===== config.mk =====
export PLATFORM = asap7
export DESIGN_NAME = spi_shift_engine
export DESIGN_NICKNAME = d
export VERILOG_FILES = /design/src/rtl/spi_shift_engine.sv
export SDC_FILE = /design/constraint.sdc
export NUM_CORES = 1
export LEC_CHECK = 0
export ABC_CLOCK_PERIOD_IN_PS = 1092
export BUFFER_PORTS_ARGS = -buffer_cell BUFx3_ASAP7_75t_R
export CORE_MARGIN = 2.5
export CORE_UTILIZATION = 34
export CORNER = WC
export CTS_BUF_LIST = BUFx4_ASAP7_75t_R
export CTS_CLUSTER_DIAMETER = 25
export DETAILED_ROUTE_END_ITERATION = 7
export PLACE_DENSITY = 0.52
export RECOVER_POWER = 50
export SYNTH_ARGS = -nofsm -noshare
export SYNTH_HDL_FRONTEND = slang
export SYNTH_SLANG_ARGS = --single-unit

===== constraint.sdc =====
# times in ps, capacitances in fF
create_clock -name CLK -period 1092 [get_ports CLK]
set_clock_uncertainty 5 [all_clocks]
set_input_delay 218.4 -clock CLK [delete_from_list [all_inputs] [get_ports CLK]]
set_output_delay 218.4 -clock CLK [all_outputs]
set_load 0.5 [all_outputs]

===== src/rtl/spi_shift_engine.sv =====
// spi_shift_engine: SPI master shifting WIDTH-bit words in all four modes with a programmable
// half-period divider and held slave selects. Define SPI_RXFIFO_EN to buffer received words.
module spi_shift_engine #(
    parameter int NSS        = 2,
    parameter int WIDTH      = 8,
    parameter int DIVW       = 4,
    parameter int FIFO_DEPTH = 4
) (
    input  logic                  CLK,
    input  logic                  RESET,
    input  logic                  cmd_valid,
    output logic                  cmd_ready,
    input  logic [WIDTH-1:0]      cmd_data,
    input  logic [$clog2(NSS):0]  cmd_ss,
    input  logic                  cmd_last,
    input  logic [1:0]            mode,
    input  logic [DIVW-1:0]       div,
    input  logic [NSS:0]          MISO,
    output logic                  MOSI,
    output logic                  SCK,
    output logic [NSS-1:0]        nSS,
    output logic                  rx_valid,
    input  logic                  rx_ready,
    output logic [WIDTH-1:0]      rx_data,
    output logic                  busy
);

    localparam int SSW = $clog2(NSS) + 1;
    localparam int EW  = $clog2(2 * WIDTH);

    typedef enum logic [1:0] {S_IDLE, S_LEAD, S_SHIFT, S_TRAIL} state_t;

    state_t           r_state;
    logic [DIVW-1:0]  r_cnt;
    logic [DIVW-1:0]  r_div;
    logic [EW-1:0]    r_edge;
    logic             r_cpha;
    logic             r_last;
    logic [SSW-1:0]   r_ss;
    logic [WIDTH-1:0] r_tx;
    logic [WIDTH-1:0] r_rx;
    logic             r_sck;
    logic [NSS-1:0]   r_nss;
    logic             r_busy;

    logic             w_hp_end;
    logic             w_last_edge;
    logic             w_edge_go;
    logic             w_edge_lead;
    logic             w_edge_first;
    logic             w_sample;
    logic             w_shift;
    logic             w_done;
    logic             w_full;
    logic             w_accept;
    logic             w_miso;
    logic [NSS-1:0]   w_sel;

    assign w_hp_end     = (r_cnt == r_div);
    assign w_last_edge  = (r_edge == EW'(2 * WIDTH - 1));
    assign w_edge_first = (r_state == S_LEAD);
    // An edge opens every SHIFT half-period; r_edge holds the half-period currently running.
    assign w_edge_go    = w_hp_end && ((r_state == S_LEAD) || ((r_state == S_SHIFT) && !w_last_edge));
    assign w_edge_lead  = w_edge_first || r_edge[0];
    assign w_sample     = w_edge_go && (w_edge_lead ^ r_cpha);
    assign w_shift      = w_edge_go && !(w_edge_lead ^ r_cpha) && !w_edge_first;
    assign w_done       = (r_state == S_TRAIL) && w_hp_end;
    assign w_accept     = cmd_valid && cmd_ready;

    assign cmd_ready = (r_state == S_IDLE) && !w_full;
    assign MOSI      = r_tx[WIDTH-1];
    assign SCK       = r_sck;
    assign nSS       = r_nss;
    assign busy      = r_busy;

    // Out-of-range slave indices deselect everything and listen on the spare MISO line.
    always_comb begin
        w_sel = '1;
        for (int i = 0; i < NSS; i++) begin
            if (cmd_ss == SSW'(i)) begin
                w_sel[i] = 1'b0;
            end
        end
    end

    always_comb begin
        w_miso = MISO[NSS];
        for (int i = 0; i < NSS; i++) begin
            if (r_ss == SSW'(i)) begin
                w_miso = MISO[i];
            end
        end
    end

    always_ff @(posedge CLK or posedge RESET) begin
        if (RESET) begin
            r_state <= S_IDLE;
            r_cnt   <= '0;
            r_div   <= '0;
            r_edge  <= '0;
            r_cpha  <= 1'b0;
            r_last  <= 1'b0;
            r_ss    <= '0;
            r_tx    <= '0;
            r_rx    <= '0;
            r_sck   <= 1'b0;
            r_nss   <= '1;
            r_busy  <= 1'b0;
        end else begin
            case (r_state)
                S_IDLE: begin
                    if (w_accept) begin
                        r_state <= S_LEAD;
                        r_busy  <= 1'b1;
                        r_cnt   <= '0;
                        r_div   <= div;
                        r_cpha  <= mode[0];
                        r_sck   <= mode[1];
                        r_last  <= cmd_last;
                        r_ss    <= cmd_ss;
                        r_tx    <= cmd_data;
                        r_nss   <= w_sel;
                    end
                end
                S_LEAD: begin
                    if (w_hp_end) begin
                        r_state <= S_SHIFT;
                        r_edge  <= '0;
                    end
                end
                S_SHIFT: begin
                    if (w_hp_end) begin
                        if (w_last_edge) begin
                            r_state <= S_TRAIL;
                        end else begin
                            r_edge <= r_edge + 1'b1;
                        end
                    end
                end
                S_TRAIL: begin
                    if (w_hp_end) begin
                        r_state <= S_IDLE;
                        r_busy  <= 1'b0;
                        if (r_last) begin
                            r_nss <= '1;
                        end
                    end
                end
                default: r_state <= S_IDLE;
            endcase

            if (r_state != S_IDLE) begin
                r_cnt <= w_hp_end ? '0 : r_cnt + 1'b1;
            end
            if (w_edge_go) begin
                r_sck <= ~r_sck;
            end
            if (w_shift) begin
                r_tx <= {r_tx[WIDTH-2:0], 1'b0};
            end
            if (w_sample) begin
                r_rx <= {r_rx[WIDTH-2:0], w_miso};
            end
        end
    end

`ifdef SPI_RXFIFO_EN
    localparam int PW = (FIFO_DEPTH > 1) ? $clog2(FIFO_DEPTH) : 1;

    logic [WIDTH-1:0] r_mem [FIFO_DEPTH];
    logic [PW-1:0]    r_wp;
    logic [PW-1:0]    r_rp;
    logic [PW:0]      r_fcnt;
    logic [WIDTH-1:0] r_head;

    logic             w_push;
    logic             w_pop;
    logic [PW-1:0]    w_rp_nxt;

    function automatic logic [PW-1:0] f_inc(input logic [PW-1:0] p);
        return (p == PW'(FIFO_DEPTH - 1)) ? '0 : p + 1'b1;
    endfunction

    assign w_push   = w_done;
    assign w_pop    = (r_fcnt != '0) && rx_ready;
    assign w_rp_nxt = f_inc(r_rp);
    assign w_full   = (r_fcnt == (PW + 1)'(FIFO_DEPTH));
    assign rx_valid = (r_fcnt != '0);
    assign rx_data  = r_head;

    always_ff @(posedge CLK) begin
        if (w_push) begin
            r_mem[r_wp] <= r_rx;
        end
    end

    // r_head mirrors the entry at r_rp so rx_data comes straight from a register.
    always_ff @(posedge CLK or posedge RESET) begin
        if (RESET) begin
            r_wp   <= '0;
            r_rp   <= '0;
            r_fcnt <= '0;
            r_head <= '0;
        end else begin
            if (w_push) begin
                r_wp <= f_inc(r_wp);
            end
            if (w_pop) begin
                r_rp <= w_rp_nxt;
            end
            case ({w_push, w_pop})
                2'b10:   r_fcnt <= r_fcnt + 1'b1;
                2'b01:   r_fcnt <= r_fcnt - 1'b1;
                default: r_fcnt <= r_fcnt;
            endcase
            if (w_pop && (r_fcnt > (PW + 1)'(1))) begin
                r_head <= r_mem[w_rp_nxt];
            end else if (w_push && ((r_fcnt == '0) || (w_pop && (r_fcnt == (PW + 1)'(1))))) begin
                r_head <= r_rx;
            end
        end
    end
`else
    logic             r_rx_valid;
    logic [WIDTH-1:0] r_rx_data;
    logic             w_unused;

    assign w_unused = rx_ready | (FIFO_DEPTH == 0);
    assign w_full   = 1'b0;
    assign rx_valid = r_rx_valid;
    assign rx_data  = r_rx_data;

    always_ff @(posedge CLK or posedge RESET) begin
        if (RESET) begin
            r_rx_valid <= 1'b0;
            r_rx_data  <= '0;
        end else begin
            r_rx_valid <= w_done;
            if (w_done) begin
                r_rx_data <= r_rx;
            end
        end
    end
`endif

endmodule

==> results of run 1 <==
## where the power goes
group / switching (µW) / internal [µW]
Clock: 13.6 / 7.50
Combinational: 2.23 / 1.31
Sequential: 0.0794 / 25.1
Total: 15.9 / 33.9
## worst max-delay path by stage
stage,startpoint,endpoint,slack [ps],cells after the start
after floorplan,RESET,nSS[0]$_DFFE_PP1P_,577,1
after global placement,r_cnt[1]$_DFFE_PP0P_,r_rx[7]$_DFFE_PP0P_,469,5
after detailed placement,r_cnt[1]$_DFFE_PP0P_,r_rx[7]$_DFFE_PP0P_,464,5
after CTS,r_cnt[1]$_DFFE_PP0P_,r_rx[2]$_DFFE_PP0P_,459,5
after global routing,r_cnt[1]$_DFFE_PP0P_,r_rx[2]$_DFFE_PP0P_,445,5
final,r_cnt[1]$_DFFE_PP0P_,r_rx[2]$_DFFE_PP0P_,469,5
## worst max-delay path: cells and delay by family, from the launching register on
family | cells | cell delay [ps]
xor gates and xnor gates | 1 | 53
DFF | 1 | 133
AOI/OAI and AO/OA | 2 | 138
buffers and inverters | 1 | 131
and+or+nand+nor | 1 | 133
## layer usage
metal | global-route usage | vias up | share of wire
M1 | - | 975 | -
M2 | 0.08249 | 1458 | 0.41
M3 | 0.06987 | 85 | 0.47
M4 | 0.01845 | 26 | 0.078
M5 | 0.01110 | 0 | 0.035
M6 | 0 | 0 | 0
M7 | 0 | - | 0
## area by class of cell
cell class | instances | area [µm²] | share of cell area
Sequential cell | 47 | 17.82 | 0.3987
Clock inverter | 3 | 0.2333 | 0.005220
Clock buffer | 5 | 0.5103 | 0.01142
Tie cell | 47 | 2.056 | 0.04600
Timing Repair Buffer | 41 | 3.470 | 0.07765
Inverter | 44 | 1.939 | 0.04339
Tap cell | 76 | 2.216 | 0.04959
Multi-Input combinational cell | 150 | 16.45 | 0.3680
## state kept, by name, summed over array words and instances (netlist names)
signal,flops
r_tx,8
r_ss,2
r_div,4
r_state,2
r_last,1
r_cnt,4
r_cpha,1
rx_valid,1
r_rx,8
r_edge,4
SCK,1
busy,1
nSS,2
rx_data,8
## Yosys cell counts, drive strengths merged (2+ instances only)
library cell / instances
DFFASRHQN: 47
INV: 44
AO21: 25
BUF: 19
NAND2: 17
OA21: 17
AOI21: 16
AND4: 12
OA22: 7
OR3: 7
AND2: 5
OA211: 5
OR4: 5
XNOR2: 5
XOR2: 5
AND3: 4
OAI21: 4
NOR2: 3
AND5: 2
AOI211: 2
## stage by stage
step / hold WS (ps) / instances / utilization / setup WS, ps / area, µm²
finish: 77.10 / 413 / 0.4136 / 468.8 / 44.69
global route: 81.40 / 413 / 0.4136 / 444.5 / 44.69
CTS: 77.51 / 413 / 0.4143 / 459.0 / 44.76
detailed placement: 78.29 / 405 / 0.4074 / 464.1 / 44.02
global placement: 77.39 / 405 / 0.4074 / 469.0 / 44.02
floorplan: 75.62 / 307 / - / 576.5 / 40.02
## cell families (layout without fill, tap and decap cells)
kind of cell | after synthesis | count (layout)
compound gates | 82 | 82
other cells | 1 | 47
xor+xnor | 10 | 10
simple gates | 58 | 58
flops | 47 | 47
buf+inv | 63 | 93
==> run_results.csv, run 1 <==
group,metric,value,unit
worst_hold_path,min_from,"r_tx[5]$_DFFE_PP0P_",
timing,fmax,1.605,GHz
setup_path,rr_endpoint,"r_rx[2]$_DFFE_PP0P_",
grt,grt.overflow.total,0,
die,rows,38,
yosys,synthCells,261,
timing,worstMarginPinSlew,392.8,ps
placed_design,io_buffers,37,
worst_hold_path,min_to,"r_tx[6]$_DFFE_PP0P_",
timing,drv_slew,31,
grt,grt_pass1_wl,1.198,mm
yosys,synthSimpleGateAreaFrac,0.1484,
clock_network,cts_hold_buf,0,
clock_network,cts_num_sinks,47,
die,pin_count,39,
drt,wl_per_cell,1.780,µm
run_status,status,"finished, violations left",
cells_and_area,final_nets,360,
drt,vias_per_cell,6.160,
timing,hold_viol,0,
timing,period_minus_slack,623.2,ps
setup_path,cp-start-kind,"flip-flop",
yosys,synth.largest_area_cell,"DFFASRHQNx1",
yosys,ys_types,36,
cells_and_area,drive_gt1_frac,0.2789,
die,initial_core_util,0.3518,
clock_network,ctsRootBufferMaster,"BUFx4",
die,dieWidth,15.57,µm
yosys,synth-main-ff-cell,"DFFASRHQNx1",
pwr,power.total,50.31,µW
yosys,yosys.area_share.xor_xnor,0.04296,
drt,drt-initial-drc-count,44,
pwr,peakVddDrop,529.1,µV
clock_network,clockBufferDepth,2,
timing,period_share,0.5707,
drt,drc_errors,0,
pwr,power_density,1126,nW/µm²
cells_and_area,fill_cells,561,
setup_path,cpMaxStageDelayCell,"DFFASRHQNx1",
clock_network,cts_buffers,5,
yosys,netlist.area_leader.share,0.4687,
clock_network,clkTransAtPathRegs,41,ps
timing,setup_viol,0,
timing,setup-tns-final,0,ps
setup_path,reg2regPathDepth,5,
die,core_area,108.0,µm²
yosys,yosysWarningCount,1,
drt,drtPass1Iterations,2,
die,die_h,15.57,µm
yosys,synth_compound_area_frac,0.2413,
drt,wl_m2,303,µm
clock_network,cts-resized-gates,0,
yosys,syn_avg_cell_area,0.1456,µm²
yosys,ys_seq_area_frac,0.4687,
drt,dr_wl_m4,57,µm
setup_path,rrSetupSlack,469,ps
yosys,synth_adder_area_share,0,
yosys,async_flop_share,1.000,
grt,grt_use_total,0.03724,
run_status,violations,"max-slew violations",
placed_design,routabilityCongestion,0.5162,
setup_path,cp_max_fo,26,
yosys,synth_comb_area_leader,"compound AO/OA/AOI/OAI gates",
yosys,synth_area,38.01,µm²
setup_path,crit_chain,"XNOR2x1 > AND4x1 > BUFx2 > OA31x2 > OA22x2",
drt,ant_nets,0,
clock_network,cts_setup_buffers,0,
grt,grt_max_degree,31,
pwr,leakage,0.5145,µW
worst_hold_path,worstHoldPathCells,1,
placed_design,hpwlAfterDp,532.6,µm
run,drv_cap,0,
clock_network,clk_latency,83,ps
drt,wl_m3,348,µm
cells_and_area,mostFrequentLayoutCells,"DFFASRHQNx1, TIEHIx1, INVx1",
clock_network,cts_tree,"done",
worst_hold_path,hold_class,"flip-flop to flip-flop",
clock_network,htreeDepth,2,
cells_and_area,n_antenna_cell,0,
setup_path,end_kind,"flip-flop",
timing,maxSlewHeadroom,-0.2274,
setup_path,rr_startpoint,"r_cnt[1]$_DFFE_PP0P_",
drt,dr_total_vias,2544,
setup_path,setup.worst_path.class,"flip-flop to flip-flop",
setup_path,arrival,675,ps
setup_path,critical_path_required,1144,ps
yosys,ys_seq_elements,47,
die,dieArea,242.5,µm²
yosys,yosys-top-cells-area,"DFFASRHQNx1, AO21x1, INVx1, AOI21x1, OA21x2",
cells_and_area,areaGrowthSynthToFinish,17.57,%
grt,grt_pass1_vias,2344,
drt,wl,735,µm
timing,rsz0062_at_grt,"no",
setup_path,slowest_delay,133,ps
No activity file was read; power rests on OpenSTA's default activity.
==> run 2: changes to the inputs <==
--- a/config.mk
+++ b/config.mk
@@ -5,7 +5,7 @@
 export SDC_FILE = /design/constraint.sdc
 export NUM_CORES = 1
 export LEC_CHECK = 0
-export ABC_CLOCK_PERIOD_IN_PS = 1092
+export ABC_CLOCK_PERIOD_IN_PS = 580
 export BUFFER_PORTS_ARGS = -buffer_cell BUFx3_ASAP7_75t_R
 export CORE_MARGIN = 2.5
 export CORE_UTILIZATION = 34
==> constraint.sdc (replaced) <==
# times in ps, capacitances in fF
create_clock -name CLK -period 580 [get_ports CLK]
set_clock_uncertainty 5 [all_clocks]
set_input_delay 116 -clock CLK [delete_from_list [all_inputs] [get_ports CLK]]
set_output_delay 116 -clock CLK [all_outputs]
set_load 0.5 [all_outputs]
==> run_results.csv, run 2 (synthesized netlist as in run 1, its figures left out) <==
group,metric,value,unit
run_status,status,"finished, violations left",
run_status,violations,"max-slew violations",
clock_network,cts_buffers,5,
timing,rsz0062_at_grt,"no",
clock_network,clkTransAtPathRegs,42,ps
setup_path,crit_chain,"XNOR2x2 > AND4x1 > BUFx2 > AO21x1 > OA21x2",
cells_and_area,stdcell_count,419,
placed_design,routabilityCongestion,0.5243,
cells_and_area,final_nets,366,
cells_and_area,drive_gt1_frac,0.2915,
setup_path,rr_endpoint,"rx_data[2]$_DFFE_PP0P_",
placed_design,dp_cells,411,
worst_hold_path,hold_class,"primary input to flip-flop",
drt,wl,738,µm
cells_and_area,n_antenna_cell,0,
drt,drc_errors,0,
worst_hold_path,min_to,"r_tx[0]$_DFFE_PP0P_",
drt,wl_per_cell,1.761,µm
clock_network,clk_latency,84,ps
clock_network,clockBufferDepth,2,
clock_network,cts_setup_buffers,0,
die,initial_core_util,0.3518,
setup_path,arrival,549,ps
worst_hold_path,worstHoldPathCells,3,
setup_path,rrSetupSlack,85,ps
grt,grt_pass1_vias,2448,
grt,grt.overflow.total,0,
placed_design,hpwlAfterDp,550.6,µm
drt,dr_total_vias,2573,
clock_network,htreeDepth,2,
timing,hold_viol,0,
drt,ant_nets,0,
setup_path,cp-start-kind,"flip-flop",
pwr,power_density,2093,nW/µm²
worst_hold_path,min_from,"cmd_data[0]",
setup_path,reg2regPathDepth,5,
die,dieArea,242.5,µm²
setup_path,critical_path_required,634,ps
pwr,leakage,0.5230,µW
cells_and_area,mostFrequentLayoutCells,"DFFASRHQNx1, TIEHIx1, INVx1",
grt,grt_pass1_wl,1.218,mm
setup_path,cp_max_fo,15,
setup_path,worstSetupStartpoint,"r_cnt[2]$_DFFE_PP0P_",
timing,setup_viol,0,
timing,fmax,2.021,GHz
drt,drt-initial-drc-count,55,
grt,grt_use_total,0.03760,
die,dieWidth,15.57,µm
clock_network,cts_tree,"done",
timing,period_minus_slack,494.9,ps
timing,hold-worst-slack,48.19,ps
pwr,power.total,94.42,µW
timing,setup-tns-final,0,ps
die,rows,38,
clock_network,cts_hold_buf,0,
setup_path,rr_startpoint,"r_cnt[2]$_DFFE_PP0P_",
drt,drtPass1Iterations,2,
grt,grt_max_degree,33,
setup_path,slowest_delay,131,ps
clock_network,cts_num_sinks,47,
cells_and_area,areaGrowthSynthToFinish,18.68,%
setup_path,setup.worst_path.class,"flip-flop to flip-flop",
drt,vias_per_cell,6.141,
timing,worstMarginPinSlew,434.2,ps
clock_network,ctsRootBufferMaster,"BUFx4",
setup_path,cpMaxStageDelayCell,"DFFASRHQNx1",
timing,period_share,0.8533,
timing,maxSlewHeadroom,-0.3568,
run,drv_cap,0,
placed_design,io_buffers,37,
die,pin_count,39,
die,die_h,15.57,µm
die,core_area,108.0,µm²
timing,drv_slew,33,
setup_path,end_kind,"flip-flop",
clock_network,cts-resized-gates,0,
pwr,peakVddDrop,802.3,µV
## run 2: worst max-delay path: cells and delay by family (launching register included)
family | cells | cell delay (ps)
simple gates | 1 | 105
flops | 1 | 131
compound gates | 2 | 72
buf+inv | 1 | 96
xor+xnor | 1 | 56
## run 2: cell type report
| class | instances | area [µm²] |
|---|---|---|
| Sequential cell | 47 | 17.82 |
| Inverter | 44 | 1.939 |
| Clock inverter | 3 | 0.2333 |
| Tap cell | 76 | 2.216 |
| Multi-Input combinational cell | 150 | 16.45 |
| Timing Repair Buffer | 47 | 3.893 |
| Fill cell | 586 | 62.93 |
| Clock buffer | 5 | 0.5103 |
| Tie cell | 47 | 2.056 |
## run 2: worst max-delay path by stage
stage,to,depth (start not counted),slack (ps)
CTS,cmd_ready,3,81
global route,rx_data[5]$_DFFE_PP0P_,5,67
floorplan,nSS[0]$_DFFE_PP1P_,1,167
finish,rx_data[2]$_DFFE_PP0P_,5,85
detailed placement,nSS[1]$_DFFE_PP1P_,5,88
global placement,rx_data[5]$_DFFE_PP0P_,5,85
## run 2: per-layer routing
metal / GRT usage / routed length [µm] / vias up
M3: 0.07193 / 343 / 103
M1: - / - / 989
M6: 0 / 0 / 0
M5: 0.01274 / 32 / 0
M4: 0.01765 / 65 / 25
M7: 0 / 0 / -
M2: 0.08122 / 296 / 1456
## run 2: power breakdown
group	internal [µW]	leakage (µW)	total [µW]	switching, µW
sequential	47.3	0.101	47.5	0.147
clock	14.1	0.0118	39.8	25.7
combinational	2.47	0.410	7.10	4.22
total	63.8	0.523	94.4	30.1
## run 2: metrics by stage
stage / util / area (µm²) / worst slack, ps
floorplan: - / 40.02 / 166.9
global placement: 0.4120 / 44.51 / 84.84
detailed placement: 0.4120 / 44.51 / 88.11
CTS: 0.4189 / 45.26 / 80.96
global route: 0.4175 / 45.11 / 66.54
finish: 0.4175 / 45.11 / 85.09
